<file path="config.mk">
export PLATFORM = ihp-sg13g2
export DESIGN_NAME = tcdm_rr_arbiter_flat
export DESIGN_NICKNAME = d
export VERILOG_FILES = /design/src/rtl/tcdm_arb_pkg.sv /design/src/rtl/tcdm_rr_arbiter_if.sv /design/src/rtl/tcdm_arb_id_fifo.sv /design/src/rtl/tcdm_rr_arbiter.sv /design/src/flat_wrapper.sv
export SDC_FILE = /design/constraint.sdc
export NUM_CORES = 1
export LEC_CHECK = 0
export BUFFER_PORTS_ARGS = -buffer_cell sg13g2_buf_2
export CORE_MARGIN = 20
export CORE_UTILIZATION = 40
export DETAILED_ROUTE_END_ITERATION = 6
export MAX_ROUTING_LAYER = Metal4
export PLACE_DENSITY = 0.78
export REMOVE_ABC_BUFFERS = 1
export SLEW_MARGIN = 30
export SYNTH_ARGS = -nofsm -noshare
export SYNTH_HDL_FRONTEND = slang
export SYNTH_SLANG_ARGS = --single-unit
</file>
<file path="constraint.sdc">
create_clock -name clk_i -period 1.4 [get_ports clk_i]
set_clock_uncertainty 0.2 [all_clocks]
set_input_delay 0.07 -clock clk_i [delete_from_list [all_inputs] [get_ports clk_i]]
set_output_delay 0.07 -clock clk_i [all_outputs]
set_load 0.01 [all_outputs]
</file>
<file path="src/rtl/tcdm_arb_pkg.sv">
// Shared constants, types and helpers for the TCDM round-robin arbiter.
//   id_width()  : bits needed to name one requester port (never less than 1)
//   tcdm_req_t  : one TCDM request (address, read/write, byte enables, write data)
//                 at the default widths
package tcdm_arb_pkg;

    localparam int unsigned DefNPorts         = 4;
    localparam int unsigned DefAddrW          = 32;
    localparam int unsigned DefDataW          = 32;
    localparam int unsigned DefMaxOutstanding = 2;

    function automatic int unsigned id_width(input int unsigned n_ports);
        int unsigned w;
        w = $clog2(n_ports);
        return (w < 1) ? 1 : w;
    endfunction

    typedef struct packed {
        logic [DefAddrW-1:0]   add;
        logic                  wen;   // 1 = read, 0 = write
        logic [DefDataW/8-1:0] be;
        logic [DefDataW-1:0]   data;
    } tcdm_req_t;

endpackage

</file>
<file path="src/rtl/tcdm_rr_arbiter_if.sv">
// Bus bundle between N_PORTS TCDM requesters, the arbiter and one TCDM memory port.
//   in_*  : requester side (request, grant, fields, routed response)
//   out_* : memory side (request, grant, fields, response)
// Modports: slave = the arbiter, master = whatever drives the requesters and the memory.
interface tcdm_rr_arbiter_if #(
    parameter int unsigned N_PORTS = tcdm_arb_pkg::DefNPorts,
    parameter int unsigned ADDR_W  = tcdm_arb_pkg::DefAddrW,
    parameter int unsigned DATA_W  = tcdm_arb_pkg::DefDataW
);
    localparam int unsigned BeW = DATA_W / 8;

    logic [N_PORTS-1:0]             in_req_i;
    logic [N_PORTS-1:0]             in_gnt_o;
    logic [N_PORTS-1:0][ADDR_W-1:0] in_add_i;
    logic [N_PORTS-1:0]             in_wen_i;
    logic [N_PORTS-1:0][BeW-1:0]    in_be_i;
    logic [N_PORTS-1:0][DATA_W-1:0] in_data_i;
    logic [N_PORTS-1:0]             in_r_valid_o;
    logic [DATA_W-1:0]              in_r_data_o;

    logic                           out_req_o;
    logic                           out_gnt_i;
    logic [ADDR_W-1:0]              out_add_o;
    logic                           out_wen_o;
    logic [BeW-1:0]                 out_be_o;
    logic [DATA_W-1:0]              out_data_o;
    logic                           out_r_valid_i;
    logic [DATA_W-1:0]              out_r_data_i;

    modport slave (
        input  in_req_i, in_add_i, in_wen_i, in_be_i, in_data_i,
        output in_gnt_o, in_r_valid_o, in_r_data_o,
        output out_req_o, out_add_o, out_wen_o, out_be_o, out_data_o,
        input  out_gnt_i, out_r_valid_i, out_r_data_i
    );

    modport master (
        output in_req_i, in_add_i, in_wen_i, in_be_i, in_data_i,
        input  in_gnt_o, in_r_valid_o, in_r_data_o,
        input  out_req_o, out_add_o, out_wen_o, out_be_o, out_data_o,
        output out_gnt_i, out_r_valid_i, out_r_data_i
    );

endinterface

</file>
<file path="src/rtl/tcdm_arb_id_fifo.sv">
// In-order FIFO of requester IDs for granted-but-unanswered transactions.
//   clk_i, rst_i : clock, asynchronous active-high reset (empties the FIFO)
//   push_i       : write push_id_i (ignored when full)
//   pop_i        : drop head_o (ignored when empty)
//   head_o       : oldest ID; only meaningful while not empty
//   full_o, empty_o, count_o : registered occupancy
module tcdm_arb_id_fifo #(
    parameter int unsigned Width = 2,
    parameter int unsigned Depth = 2,
    localparam int unsigned CntW = $clog2(Depth + 1)
) (
    input  logic             clk_i,
    input  logic             rst_i,
    input  logic             push_i,
    input  logic [Width-1:0] push_id_i,
    input  logic             pop_i,
    output logic [Width-1:0] head_o,
    output logic             full_o,
    output logic             empty_o,
    output logic [CntW-1:0]  count_o
);

    localparam int unsigned PtrW = (Depth > 1) ? $clog2(Depth) : 1;

    logic [Width-1:0] mem_q [Depth];
    logic [PtrW-1:0]  wr_ptr_q, rd_ptr_q;
    logic [CntW-1:0]  cnt_q;
    logic             push_en, pop_en;

    // Pointers wrap explicitly so Depth need not be a power of two.
    function automatic logic [PtrW-1:0] ptr_incr(input logic [PtrW-1:0] p);
        return (p == PtrW'(Depth - 1)) ? '0 : p + 1'b1;
    endfunction

    assign full_o  = (cnt_q == CntW'(Depth));
    assign empty_o = (cnt_q == '0);
    assign count_o = cnt_q;
    assign head_o  = mem_q[rd_ptr_q];

    assign push_en = push_i & ~full_o;
    assign pop_en  = pop_i & ~empty_o;

    always_ff @(posedge clk_i or posedge rst_i) begin
        if (rst_i) begin
            wr_ptr_q <= '0;
            rd_ptr_q <= '0;
            cnt_q    <= '0;
        end else begin
            if (push_en) wr_ptr_q <= ptr_incr(wr_ptr_q);
            if (pop_en)  rd_ptr_q <= ptr_incr(rd_ptr_q);
            if (push_en && !pop_en) begin
                cnt_q <= cnt_q + 1'b1;
            end else if (pop_en && !push_en) begin
                cnt_q <= cnt_q - 1'b1;
            end
        end
    end

    // Storage needs no reset: entries are only read between push and pop.
    always_ff @(posedge clk_i) begin
        if (push_en) mem_q[wr_ptr_q] <= push_id_i;
    end

endmodule

</file>
<file path="src/rtl/tcdm_rr_arbiter.sv">
// Round-robin, work-conserving arbiter sharing one TCDM memory port among N_PORTS
// requesters. Grants in the request cycle; responses come back in order and are
// routed to their originator through an ID FIFO.
//   clk_i, rst_i  : clock, asynchronous active-high reset
//   bus_io        : requester side and memory side of the TCDM bus
//   outstanding_o : registered count of granted-but-unanswered transactions
//   err_o         : sticky; a response arrived with nothing outstanding
module tcdm_rr_arbiter import tcdm_arb_pkg::*; #(
    parameter int unsigned N_PORTS         = DefNPorts,
    parameter int unsigned ADDR_W          = DefAddrW,
    parameter int unsigned DATA_W          = DefDataW,
    parameter int unsigned MAX_OUTSTANDING = DefMaxOutstanding,
    localparam int unsigned CntW           = $clog2(MAX_OUTSTANDING + 1)
) (
    input  logic               clk_i,
    input  logic               rst_i,
    tcdm_rr_arbiter_if.slave   bus_io,
    output logic [CntW-1:0]    outstanding_o,
    output logic               err_o
);

    localparam int unsigned IdW = id_width(N_PORTS);
    localparam int unsigned BeW = DATA_W / 8;

    typedef struct packed {
        logic [ADDR_W-1:0] add;
        logic              wen;
        logic [BeW-1:0]    be;
        logic [DATA_W-1:0] data;
    } req_t;

    logic [IdW-1:0] ptr_q, ptr_d;
    logic [IdW-1:0] winner;
    logic [IdW-1:0] head;
    logic           fifo_full, fifo_empty;
    logic           out_req, handshake, pop;
    logic           err_q;
    req_t           win_req;

    // First requester at or above the pointer, wrapping around.
    always_comb begin
        int unsigned idx;
        logic        found;
        idx    = 0;
        found  = 1'b0;
        winner = ptr_q;
        for (int unsigned i = 0; i < N_PORTS; i++) begin
            idx = (32'(ptr_q) + i) % N_PORTS;
            if (!found && bus_io.in_req_i[idx]) begin
                found  = 1'b1;
                winner = IdW'(idx);
            end
        end
    end

    // Full is judged on registered occupancy, so a same-cycle response never
    // opens a path from out_r_valid_i to out_req_o.
    assign out_req   = (|bus_io.in_req_i) & ~fifo_full & ~rst_i;
    assign handshake = out_req & bus_io.out_gnt_i;
    assign pop       = bus_io.out_r_valid_i & ~fifo_empty & ~rst_i;

    always_comb begin
        win_req = '0;
        if (out_req) begin
            win_req.add  = bus_io.in_add_i[winner];
            win_req.wen  = bus_io.in_wen_i[winner];
            win_req.be   = bus_io.in_be_i[winner];
            win_req.data = bus_io.in_data_i[winner];
        end
    end

    assign bus_io.out_req_o  = out_req;
    assign bus_io.out_add_o  = win_req.add;
    assign bus_io.out_wen_o  = win_req.wen;
    assign bus_io.out_be_o   = win_req.be;
    assign bus_io.out_data_o = win_req.data;

    always_comb begin
        bus_io.in_gnt_o = '0;
        if (handshake) bus_io.in_gnt_o[winner] = 1'b1;
    end

    always_comb begin
        bus_io.in_r_valid_o = '0;
        if (pop) bus_io.in_r_valid_o[head] = 1'b1;
    end

    assign bus_io.in_r_data_o = bus_io.out_r_data_i;

    always_comb begin
        ptr_d = ptr_q;
        if (handshake) begin
            ptr_d = (winner == IdW'(N_PORTS - 1)) ? '0 : winner + 1'b1;
        end
    end

    always_ff @(posedge clk_i or posedge rst_i) begin
        if (rst_i) begin
            ptr_q <= '0;
            err_q <= 1'b0;
        end else begin
            ptr_q <= ptr_d;
            if (bus_io.out_r_valid_i && fifo_empty) err_q <= 1'b1;
        end
    end

    assign err_o = err_q;

    tcdm_arb_id_fifo #(
        .Width (IdW),
        .Depth (MAX_OUTSTANDING)
    ) u_id_fifo (
        .clk_i     (clk_i),
        .rst_i     (rst_i),
        .push_i    (handshake),
        .push_id_i (winner),
        .pop_i     (pop),
        .head_o    (head),
        .full_o    (fifo_full),
        .empty_o   (fifo_empty),
        .count_o   (outstanding_o)
    );

endmodule

</file>
<file path="src/flat_wrapper.sv">
// flat-port wrapper written by rule: the top's interface ports become plain ports
module tcdm_rr_arbiter_flat import tcdm_arb_pkg::*;
#(
    parameter int unsigned N_PORTS         = DefNPorts,
    parameter int unsigned ADDR_W          = DefAddrW,
    parameter int unsigned DATA_W          = DefDataW,
    parameter int unsigned MAX_OUTSTANDING = DefMaxOutstanding,
    localparam int unsigned CntW           = $clog2(MAX_OUTSTANDING + 1)
)
  (clk_i, rst_i, outstanding_o, err_o, bus_io_in_req_i, bus_io_in_add_i, bus_io_in_wen_i, bus_io_in_be_i, bus_io_in_data_i, bus_io_in_gnt_o, bus_io_in_r_valid_o, bus_io_in_r_data_o, bus_io_out_req_o, bus_io_out_add_o, bus_io_out_wen_o, bus_io_out_be_o, bus_io_out_data_o, bus_io_out_gnt_i, bus_io_out_r_valid_i, bus_io_out_r_data_i);
  tcdm_rr_arbiter_if #(.N_PORTS(N_PORTS), .ADDR_W(ADDR_W), .DATA_W(DATA_W)) bus_io_i ();
  input  logic clk_i;
  input  logic rst_i;
  output logic [CntW-1:0] outstanding_o;
  output logic err_o;
  input wire logic [$bits(bus_io_i.in_req_i)-1:0] bus_io_in_req_i;
  input wire logic [$bits(bus_io_i.in_add_i)-1:0] bus_io_in_add_i;
  input wire logic [$bits(bus_io_i.in_wen_i)-1:0] bus_io_in_wen_i;
  input wire logic [$bits(bus_io_i.in_be_i)-1:0] bus_io_in_be_i;
  input wire logic [$bits(bus_io_i.in_data_i)-1:0] bus_io_in_data_i;
  output wire logic [$bits(bus_io_i.in_gnt_o)-1:0] bus_io_in_gnt_o;
  output wire logic [$bits(bus_io_i.in_r_valid_o)-1:0] bus_io_in_r_valid_o;
  output wire logic [$bits(bus_io_i.in_r_data_o)-1:0] bus_io_in_r_data_o;
  output wire logic [$bits(bus_io_i.out_req_o)-1:0] bus_io_out_req_o;
  output wire logic [$bits(bus_io_i.out_add_o)-1:0] bus_io_out_add_o;
  output wire logic [$bits(bus_io_i.out_wen_o)-1:0] bus_io_out_wen_o;
  output wire logic [$bits(bus_io_i.out_be_o)-1:0] bus_io_out_be_o;
  output wire logic [$bits(bus_io_i.out_data_o)-1:0] bus_io_out_data_o;
  input wire logic [$bits(bus_io_i.out_gnt_i)-1:0] bus_io_out_gnt_i;
  input wire logic [$bits(bus_io_i.out_r_valid_i)-1:0] bus_io_out_r_valid_i;
  input wire logic [$bits(bus_io_i.out_r_data_i)-1:0] bus_io_out_r_data_i;
  assign bus_io_i.in_req_i = bus_io_in_req_i;
  assign bus_io_i.in_add_i = bus_io_in_add_i;
  assign bus_io_i.in_wen_i = bus_io_in_wen_i;
  assign bus_io_i.in_be_i = bus_io_in_be_i;
  assign bus_io_i.in_data_i = bus_io_in_data_i;
  assign bus_io_in_gnt_o = bus_io_i.in_gnt_o;
  assign bus_io_in_r_valid_o = bus_io_i.in_r_valid_o;
  assign bus_io_in_r_data_o = bus_io_i.in_r_data_o;
  assign bus_io_out_req_o = bus_io_i.out_req_o;
  assign bus_io_out_add_o = bus_io_i.out_add_o;
  assign bus_io_out_wen_o = bus_io_i.out_wen_o;
  assign bus_io_out_be_o = bus_io_i.out_be_o;
  assign bus_io_out_data_o = bus_io_i.out_data_o;
  assign bus_io_i.out_gnt_i = bus_io_out_gnt_i;
  assign bus_io_i.out_r_valid_i = bus_io_out_r_valid_i;
  assign bus_io_i.out_r_data_i = bus_io_out_r_data_i;
  tcdm_rr_arbiter #(.N_PORTS(N_PORTS), .ADDR_W(ADDR_W), .DATA_W(DATA_W), .MAX_OUTSTANDING(MAX_OUTSTANDING)) u_core (.clk_i(clk_i), .rst_i(rst_i), .bus_io(bus_io_i), .outstanding_o(outstanding_o), .err_o(err_o));
endmodule
</file>
### After elaboration in Yosys (flattened, before gate mapping)

Memory sizes are Yosys's and may differ from the RTL's.
Cells that the tools add are included.

* reduce and logical (&&, ||, !) cells: 16
* multiplexer cells: 36
* div/mod/pow operators: 0
* $mul: 0
* add/sub/neg operators: 8
* bitwise logic cells: 10
* order comparisons: 8
* equal/unequal tests: 2
* shift operators: 0

Operators by type and width (number)
* $bmux 32 s2: 2
* $mux 69: 1
* $mux 32: 2
* $lt 2x3->1 const B: 6
* $mux 1: 14
* $mux 2: 6
* $mux 4: 3
* $bmux 1 s2: 5
* $bmux 4 s2: 1
* $logic_and 1x1->1: 8
* $and 1x1->1: 7
* $add 2x1->2 const B: 3
* $logic_not 1->1: 5
* $add 2x2->2 const B: 2
* $demux 1 s2: 2
* $eq 2x2->1 const B: 2
* $ge 2x1->1 const B: 2
* $reduce_or 4->1: 1
* $not 1->1: 3
* $add 1x1->1 const B: 2
* $logic_not 2->1: 1
* $reduce_bool 2->1: 1
* $sub 2x1->2 const B: 1

* bits in writable memories: 4
* register bits after elaboration: 7
* bits in latches: 0
* memories: 1
* output and inout port bits: 113
* input bits: 316
* logic and storage cells: 86
* memory bits (read-only): 0

Memories
* u_core.u_id_fifo.mem_q: words 2, width 2, rd ports 1, clocked after memory_dff 0, wr ports 1, RTL line tcdm_arb_id_fifo.sv:25 `logic [Width-1:0] mem_q [Depth];`

### Depth between registers and ports, before layout

Gate-level depths: netlist (run 1).

* word-level depth: 17
* depth in mapped cells: 10

### Hierarchy

A second synthesis (run 1) with hierarchy kept.

* cell total of the unflattened synthesis: 774
* area, all modules: 9044.7 um^2

By module, submodules not included
* tcdm_rr_arbiter: area each 8344.4 um^2, cells each 738, seq. area each 147.0 um^2, times used 1
* tcdm_arb_id_fifo: area each 700.4 um^2, cells each 36, seq. area each 391.9 um^2, times used 1

### Least setup slack after synthesis (run 1)

Ideal clock, no wire load.

* path type: reg-to-output
* start point: reg u_core.ptr_q[0]
* end point: out bus_io_out_add_o[0]
* data required time: 1.130 ns
* buffers on the path: 4
* slack: -0.019 ns
* arrival: 1.149 ns
* stages on the path, launching flop included: 10
* path through: dfrbpq_1 -> nand2b_1 -> buf_8 -> a21o_2 -> buf_8 -> nand3_1 -> buf_8 -> buf_16 -> mux2_1 -> a21o_1

* word-level cells in the longest chain between the ends: 15

Ends and longest elaborated chain
* start, declared: RTL line tcdm_rr_arbiter.sv:32 `logic [IdW-1:0] ptr_q, ptr_d;`
* start signal, assigned: RTL line tcdm_rr_arbiter.sv:102 `ptr_q <= ptr_d;`
* branches (longest 11 deep; another with $add 2x1->2)
* $mux 2 *: RTL line tcdm_rr_arbiter.sv:49 `if (!found && bus_io.in_req_i[idx]) begin`
* $bmux 32 s2 *: RTL line tcdm_rr_arbiter.sv:65 `win_req.add = bus_io.in_add_i[winner];`
* $mux 32 (not written as such) *: RTL line tcdm_rr_arbiter.sv:65
* $mux 69 *: RTL line tcdm_rr_arbiter.sv:64 `if (out_req) begin`
* end, declared: RTL line flat_wrapper.sv:25 `output wire logic [$bits(bus_io_i.out_add_o)-1:0] bus_io_out_add_o;`

Mark *: on every way between the ends. The select of a mux whose other input is x is not followed.

### Final worst setup path (run 1)

* start point: reg u_core.ptr_q[0]
* end point: out bus_io_out_add_o[20]

Same word-level chain as after synthesis.

==> impl_metrics.ini, run 1 <==
[critical_path]
crit_cells = 9
reg2regPathDepth = 9
critPathMaxStageDelay_ns = 0.19
arrival_ns = 1.36
path_buf_inv = 4
required_ns = 1.13
startpoint_type = register
reg2reg_to = u_core.ptr_q[1]
r2r_slack_ns = -0.04
critPathCapture = bus_io_out_add_o[20]
worstSetupEndpointType = primary output
crit_chain = nand2b_2, a21o_2, nand3_1, buf_1, buf_8, buf_4, mux2_1, a21o_1, buf_2
critPathKind = reg -> out
slowest_stage = dfrbpq_2
cp-startpoint = u_core.ptr_q[0]
path_max_fanout = 6
r2r_start = u_core.ptr_q[0]
timing.critical_path.max_delay_family = buffers and inverters

[clocking]
numCtsBuffers = 3
clock_latency_ns = 0.13
cts_tree = done
clk_pin_slew_ns = 0.03
clock_tree.buffer_depth = 2
cts_root_buffer = buf_8
htree_levels = 1
cts.sinks = 11

[floorplan]
coreArea_um2 = 22200
start_util = 0.412
row_count = 39
die_area_um2 = 36600
tapCellCount = 0
die_w_um = 191
die_y_um = 191
pin_count = 429

[power]
power_frac_clock = 0.030
powerDensity_nw_per_um2 = 535
p_int_uw = 4790
leakagePower_uw = 0.600
seqPwrFrac = 0.088
comb_power_share = 0.882
irDropWorstVdd_mv = 16.0
net-switching-power_uw = 3290
sw_frac_of_total = 0.407

[sta]
rsz0062_at_grt = true
setup_viol = 78
tightest_slew_ns = 0.233
final-hold-violation-count = 0
fin_crit_sh = 1.16
slew_violations = 0
max_slew_margin = 0.907
fmax_mhz = 613
drv_fanout = 0
finalCriticalPeriod_ns = 1.63
setup_slack_ns = -0.231

[layout]
layout_commonest_cell = buf_2
layout.nets = 1589
layout-drive-gt1-share = 0.428
fin_cells = 1272
multiInputGateArea_um2 = 7250
n_antenna_cell = 0
regArea_um2 = 543
mostFrequentLayoutCells = buf_2 (415), a21oi_1 (111), buf_1 (102)
syn_to_final_growth_pct = 65.0
fill_cells = 1082

[route]
wl_per_cell_um = 32.8
dr_total_vias = 8131
drt_wl_total_um = 41700
routed_via_density = 6.39
drt-initial-drc-count = 830
drtAntennaViolNets = 0
first_pass_iters = 5
drc = 0

[run_status]
status = finished with violations
violations = setup timing

[place]
place.gp.congestion = 0.817
io_buffers = 364
pre_cts_slack_ns = -0.166
dp_cells = 1213
place_hpwl_um = 31900

[logic_synthesis]
synth_cell_type_count = 31
ys_seq_elements = 11
synth_top_area_frac = 0.143
netlist_area_um2 = 9150
ys_warn_count = 1
synth_area_leaders = mux2_1 (14%), a21oi_1 (14%), a221oi_1 (11%)
syn_area_per_cell_um2 = 11.9
yosysTopAreaCell = mux2_1
syn-instance-count = 766
synth_flop_cell = dfrbpq_1
yosysSeqAreaShare = 0.0589

[global_route]
grt_pass1_wl_um = 58900
grtUsageTotal = 0.196
antenna_found_initial = 0
grt_remaining_overflow = 0
grt_pass1_vias = 7796
grt_max_degree = 9

[worst_hold_path]
hold_class = in -> reg

[job]
drv_cap = 0
==> kinds of logic after synthesis <==
kind of cell           synth area share
AND/OR/NAND/NOR                   0.258
multiplexers                      0.143
flip-flops                       0.0589
AO/OA/AOI/OAI                     0.360
other                          0.000793
buffers and inverters             0.170
XOR/XNOR                        0.00951
==> cell type report <==
cell class | instances | area share
repair buffers | 632 | 0.475
multi-input cells | 615 | 0.480
clock inverters | 1 | 0.000360
clock buffers | 3 | 0.00469
flip-flops and latches | 11 | 0.0359
inverters | 6 | 0.00228
tie cells | 4 | 0.00192
==> registers in the layout, indices dropped and copies added, names as in the netlist <==
register	flops
u_core.err_o	1
u_core.u_id_fifo.count_o	2
u_core.u_id_fifo.mem_q	4
u_core.ptr_q	2
u_core.u_id_fifo.wr_ptr_q	1
u_core.u_id_fifo.rd_ptr_q	1
==> worst min-delay path by stage <==
stage	startpoint	end	slack, ns	cells past startpoint
global route	bus_io_out_gnt_i	u_core.u_id_fifo.mem_q[1][0]	0.04	3
detailed placement	bus_io_out_r_data_i[9]	bus_io_in_r_data_o[9]	-0.06	0
finish	bus_io_out_gnt_i	u_core.u_id_fifo.mem_q[1][0]	0.02	3
floorplan	bus_io_out_r_data_i[0]	bus_io_in_r_data_o[0]	-0.06	0
CTS	bus_io_out_gnt_i	u_core.u_id_fifo.mem_q[1][0]	0.001	3
global placement	bus_io_out_r_data_i[9]	bus_io_in_r_data_o[9]	-0.06	0
==> routing by layer <==
| layer | track usage | up-vias | wire [um] |
|---|---|---|---|
| Metal5 | - | - | 0 |
| Metal4 | 0.00148 | 0 | 2220 |
| Metal3 | 0.209 | 413 | 17500 |
| Metal2 | 0.374 | 3857 | 22000 |
| Metal1 | - | 3861 | - |
==> metrics by stage <==
step | setup TNS, ns | hold slack, ns | utilization | power [uW] | cell area [um2]
2_1_floorplan | -245.73 | -0.0600 | - | 3930 | 7650
3_3_place_gp | -1.67 | -0.0600 | 0.598 | 6430 | 13300
3_5_place_dp | -5.39 | -0.0600 | 0.599 | 6560 | 13300
4_1_cts | -11.00 | 0.00142 | 0.667 | 7690 | 14800
5_1_grt | -18.72 | 0.0431 | 0.680 | 8520 | 15100
6_report | -12.72 | 0.0210 | 0.680 | 8090 | 15100
==> worst register-to-register path, stage by stage, from the launching register on <==
cell      delay [ns]
dfrbpq_2        0.19
nand2b_1        0.11
a21o_1          0.13
buf_2           0.09
buf_8           0.09
buf_16          0.08
buf_16          0.07
and3_2          0.13
xnor2_1         0.10
o21ai_1         0.11
==> repair_timing <==
item	CTS	global route
endpoints found under the hold margin	33	0
setup buffers	17	10
hold buffers	33	0
gates resized for setup	101	38
pin swaps	53	16
setup endpoints to repair	76	84
==> synthesized netlist by cell type (all sizes together) (6+ instances only) <==
cell type  instances
and2              70
nand2              6
buf              133
nor2               9
nand2b            74
a21o              73
mux2              72
inv                6
dfrbpq            11
a21oi            141
nand4             71
a221oi            70
==> power by group through the flow <==
stage          logic, uW  clock network [uW]  registers (uW)
5_1_grt             7540                 256             726
3_3_place_gp        5730                   0             696
4_1_cts             6740                 245             700
2_1_floorplan       3150                   0             777
6_report            7130                 242             713
3_5_place_dp        5850                   0             703
Power figures use the tool's default switching activity.
==> inputs of run 2 (changes only) <==
--- a/config.mk
+++ b/config.mk
@@ -5,12 +5,12 @@
 export SDC_FILE = /design/constraint.sdc
 export NUM_CORES = 1
 export LEC_CHECK = 0
-export BUFFER_PORTS_ARGS = -buffer_cell sg13g2_buf_2
 export CORE_MARGIN = 20
 export CORE_UTILIZATION = 40
 export DETAILED_ROUTE_END_ITERATION = 6
+export DONT_BUFFER_PORTS = 1
 export MAX_ROUTING_LAYER = Metal4
-export PLACE_DENSITY = 0.78
+export PLACE_DENSITY = 0.55
 export REMOVE_ABC_BUFFERS = 1
 export SLEW_MARGIN = 30
 export SYNTH_ARGS = -nofsm -noshare
==> impl_metrics.ini, run 2 (same netlist as run 1, synthesis figures left out) <==
[clocking]
numCtsBuffers = 3
cts.sinks = 11
cts_root_buffer = buf_8
clock_latency_ns = 0.13
clk_pin_slew_ns = 0.03
clock_tree.buffer_depth = 2
htree_levels = 1
cts_tree = done

[critical_path]
critPathKind = reg -> out
r2r_start = u_core.u_id_fifo.count_o[0]
arrival_ns = 1.39
worstSetupEndpointType = primary output
path_max_fanout = 8
reg2reg_to = u_core.u_id_fifo.mem_q[0][0]
critPathCapture = bus_io_out_add_o[13]
r2r_slack_ns = 0.05
critPathMaxStageDelay_ns = 0.19
required_ns = 1.13
slowest_stage = dfrbpq_2
crit_path_frequent_cell = buf_16
startpoint_type = register
reg2regPathDepth = 7
cp-startpoint = u_core.ptr_q[0]
crit_chain = nand2b_1, a21o_1, nand3_1, buf_2, buf_8, buf_16, buf_16, buf_16, buf_16, mux2_1, a21o_1

[floorplan]
row_count = 39
pin_count = 429
coreArea_um2 = 22200
die_area_um2 = 36600
die_y_um = 191
tapCellCount = 0
die_w_um = 191
start_util = 0.412

[route]
wl_per_cell_um = 41.2
routed_via_density = 7.44
drc = 0
dr_total_vias = 6528
drt-initial-drc-count = 483
drtAntennaViolNets = 0
drt_wl_total_um = 36200
first_pass_iters = 4

[sta]
setup_viol = 72
tightest_slew_ns = 0.227
setup_slack_ns = -0.258
finalCriticalPeriod_ns = 1.66
final-hold-violation-count = 0
max_slew_margin = 0.910
drv_fanout = 0
fin_crit_sh = 1.18
slew_violations = 0
fmax_mhz = 603
rsz0062_at_grt = true

[power]
irDropWorstVdd_mv = 6.16
power.total_uw = 7400
leakagePower_uw = 0.756
powerDensity_nw_per_um2 = 626

[place]
place_hpwl_um = 28300
io_buffers = 0
place.gp.congestion = 0.830
dpl_cell_area_um2 = 9490

[layout]
mostFrequentLayoutCells = a21oi_1 (102), nand2b_1 (74), buf_1 (74), mux2_1 (72)
top_register = u_core.u_id_fifo.mem_q
final_area_um2 = 11800
largest_reg_flops = 4
syn_to_final_growth_pct = 29.2
n_antenna_cell = 0
layout_commonest_cell = a21oi_1
layout-drive-gt1-share = 0.213
layout.nets = 1195
fill_cells = 1267

[global_route]
antenna_found_initial = 0
grt_pass1_vias = 6246
grt_use_metal3 = 0.183
grt_remaining_overflow = 0
busiest_layer = Metal2
grt_pass1_wl_um = 50900
metal4_usage = 0.00296
use_metal2 = 0.320
grt_max_degree = 9
grtUsageTotal = 0.170

[run_status]
violations = setup timing
status = finished with violations

[job]
drv_cap = 0

[worst_hold_path]
hold_class = in -> reg
run 2: through the flow:
stage / hold WS [ns] / setup WS [ns] / instances / util / setup TNS (ns)
6_report: 0.0172 / -0.258 / 878 / 0.532 / -13.49
5_1_grt: 0.0240 / -0.337 / 878 / 0.532 / -19.49
4_1_cts: 0.00482 / -0.228 / 864 / 0.513 / -11.64
3_5_place_dp: -0.0595 / -0.323 / 807 / 0.427 / -17.42
3_3_place_gp: -0.0595 / -0.222 / 805 / 0.426 / -12.78
2_1_floorplan: -0.0600 / -3.27 / 636 / - / -245.73
run 2: report_power, final:
part	switching (uW)	internal, uW
clock network	79.2	160
registers	91.0	623
logic	2840	3610
total	3010	4390
run 2: timing repair:
item,in CTS,in global routing
resized for setup,163,43
setup buffers,21,14
pin swaps,37,33
endpoints found under the setup margin,78,83
hold endpoints to repair,36,0
hold buffers,34,0
run 2: worst min path at each step:
stage	startpoint	to	cells after the start
2_1_floorplan	bus_io_out_r_data_i[0]	bus_io_in_r_data_o[0]	0
3_3_place_gp	bus_io_out_r_data_i[4]	bus_io_in_r_data_o[4]	0
3_5_place_dp	bus_io_out_r_data_i[4]	bus_io_in_r_data_o[4]	0
4_1_cts	bus_io_out_gnt_i	u_core.u_id_fifo.mem_q[0][1]	3
5_1_grt	bus_io_out_gnt_i	u_core.u_id_fifo.mem_q[0][1]	3
6_report	bus_io_out_gnt_i	u_core.u_id_fifo.mem_q[0][1]	3
run 2: area by class of cell:
class / instances / area, um2 / area share
Timing Repair Buffer: 238 / 3850 / 0.326
Clock inverter: 1 / 5.44 / 0.000460
Tie cell: 4 / 29.0 / 0.00245
Clock buffer: 3 / 70.8 / 0.00598
Multi-Input combinational cell: 615 / 7300 / 0.617
Inverter: 6 / 32.7 / 0.00276
Sequential cell: 11 / 543 / 0.0459
run 2: critical path, delay by kind of cell (launching register included):
kind                   cells  cell delay (ns)
multiplexers               1             0.12
AND/OR/NAND/NOR            2             0.20
flip-flops                 1             0.19
buffers and inverters      6             0.47
AO/OA/AOI/OAI              2             0.27
run 2: metal layers:
metal,vias to the layer above,wire (um)
Metal4,0,1490
Metal3,289,15300
Metal2,3165,19400
Metal5,-,0
Metal1,3074,-
==> inputs of run 3 (changes only) <==
--- a/config.mk
+++ b/config.mk
@@ -5,7 +5,6 @@
 export SDC_FILE = /design/constraint.sdc
 export NUM_CORES = 1
 export LEC_CHECK = 0
-export CORE_MARGIN = 20
 export CORE_UTILIZATION = 40
 export DETAILED_ROUTE_END_ITERATION = 6
 export DONT_BUFFER_PORTS = 1
==> impl_metrics.ini, run 3 (same netlist as run 1, synthesis figures left out) <==
[run_status]
status = finished with violations
violations = setup timing

[floorplan]
die_area_um2 = 34700
die_w_um = 186
start_util = 0.412
tapCellCount = 0
pin_count = 429
die_y_um = 186
row_count = 39
coreArea_um2 = 22200

[route]
routed_via_density = 7.29
drtAntennaViolNets = 0
drt-initial-drc-count = 496
first_pass_iters = 4
drt_wl_total_um = 34500
drc = 0
wl_per_cell_um = 38.9
dr_total_vias = 6475

[sta]
tightest_slew_ns = 0.220
rsz0062_at_grt = true
setup_viol = 76
drv_fanout = 0
fin_crit_sh = 1.21
final-hold-violation-count = 0
setup_slack_ns = -0.287
finalCriticalPeriod_ns = 1.69
max_slew_margin = 0.912
slew_violations = 0
hold_ws_ns = 0.0386
fmax_mhz = 593

[layout]
largest_reg_flops = 4
final_area_um2 = 11600
top_register = u_core.u_id_fifo.mem_q
syn_to_final_growth_pct = 27.0
layout-drive-gt1-share = 0.158
layout_commonest_cell = a21oi_1
fin_cells = 888
mostFrequentLayoutCells = a21oi_1 (132), buf_1 (100), nand2b_1 (73), mux2_1 (72)
n_antenna_cell = 0
layout.nets = 1205

[power]
irDropWorstVdd_mv = 13.9
power.total_uw = 7310
leakagePower_uw = 0.766
powerDensity_nw_per_um2 = 629

[job]
drv_cap = 0

[critical_path]
reg2regPathDepth = 11
crit_path_frequent_cell = buf_16
critPathMaxStageDelay_ns = 0.20
crit_chain = nand2b_1, a21o_2, nand3_1, buf_8, buf_16, buf_16, buf_2, buf_16, buf_8, mux2_1, a21o_1
slowest_stage = dfrbpq_2
startpoint_type = register
critPathKind = reg -> out
worstSetupEndpointType = primary output
path_max_fanout = 4
required_ns = 1.13
arrival_ns = 1.42

[clocking]
clock_latency_ns = 0.13
cts_tree = done
clock_tree.buffer_depth = 2
cts_root_buffer = buf_8
htree_levels = 1
cts.sinks = 11
numCtsBuffers = 3
clk_pin_slew_ns = 0.03

[global_route]
grt_use_metal3 = 0.184
grtUsageTotal = 0.166
grt_pass1_wl_um = 48100
grt_remaining_overflow = 0
use_metal2 = 0.308
busiest_layer = Metal2
grt_max_degree = 9
antenna_found_initial = 0
metal4_usage = 0.00129
grt_pass1_vias = 6172

[place]
place.gp.congestion = 0.787
dpl_cell_area_um2 = 9570
place_hpwl_um = 27200
pre_cts_slack_ns = -0.245
dp_cells = 812
io_buffers = 0

[worst_hold_path]
hold_class = in -> reg
hold_depth = 4
## run 3: changes by cell type in the layout (fill, tap and decap cells not counted)
cell and delta:
nand2b_2 +1, buf_4 +6, buf_2 -17, nand2_1 +1, a21oi_2 -30, buf_1 +26, buf_16 -2, nor2_2 -1
buf_8 -3, nor2_1 +1, nand2_2 -1, a21oi_1 +30, nand2b_1 -1
## run 3: what timing repair did
item                       CTS  global route
hold endpoints to repair    38             0
setup endpoints to repair   75            80
hold buffers                34             0
pin swaps                   28            34
setup buffers               23            18
resized for setup           88            59
## run 3: metal layers
metal / up-vias / wire length (um)
Metal5: - / 0
Metal1: 3086 / -
Metal3: 303 / 14700
Metal4: 0 / 1640
Metal2: 3086 / 18200
## run 3: layout make-up
cell class / instances / area (um2)
inverter: 6 / 32.7
clock buffer: 3 / 70.8
multi-input combinational: 615 / 7130
sequential: 11 / 543
clock inverter: 1 / 5.44
tie: 4 / 29.0
fill: 1284 / 10600
timing repair buffer: 248 / 3810
## run 3: final timing paths
kind / start / to / slack, ns
min in group asynchronous: rst_i / u_core.ptr_q[0] / 0.12
min reg2reg: u_core.u_id_fifo.wr_ptr_q / u_core.u_id_fifo.wr_ptr_q / 0.10
max: u_core.ptr_q[0] / bus_io_out_add_o[22] / -0.29
max in group asynchronous: rst_i / u_core.u_id_fifo.rd_ptr_q / 0.86
min: rst_i / u_core.u_id_fifo.count_o[1] / 0.04
max reg2reg: u_core.ptr_q[0] / u_core.u_id_fifo.mem_q[1][0] / -0.10
## run 3: where the power goes
group	internal [uW]	switching, uW	total (uW)
combinational	3610	2760	6370
sequential	622	81.4	704
clock	160	79.2	240
total	4390	2920	7310
## run 3: critical path, delay by kind of cell (launching register included)
family / cells / cell delay [ns]
buf+inv: 6 / 0.50
compound gates: 2 / 0.27
simple gates: 2 / 0.21
flops: 1 / 0.20
mux: 1 / 0.12
## run 3: stage by stage
stage                     setup TNS (ns)  utilization
final                             -17.64        0.523
after global routing              -23.18        0.523
after CTS                         -15.90        0.496
after detailed placement          -14.97        0.431
after global placement            -12.84        0.431
after floorplan                  -245.73            -
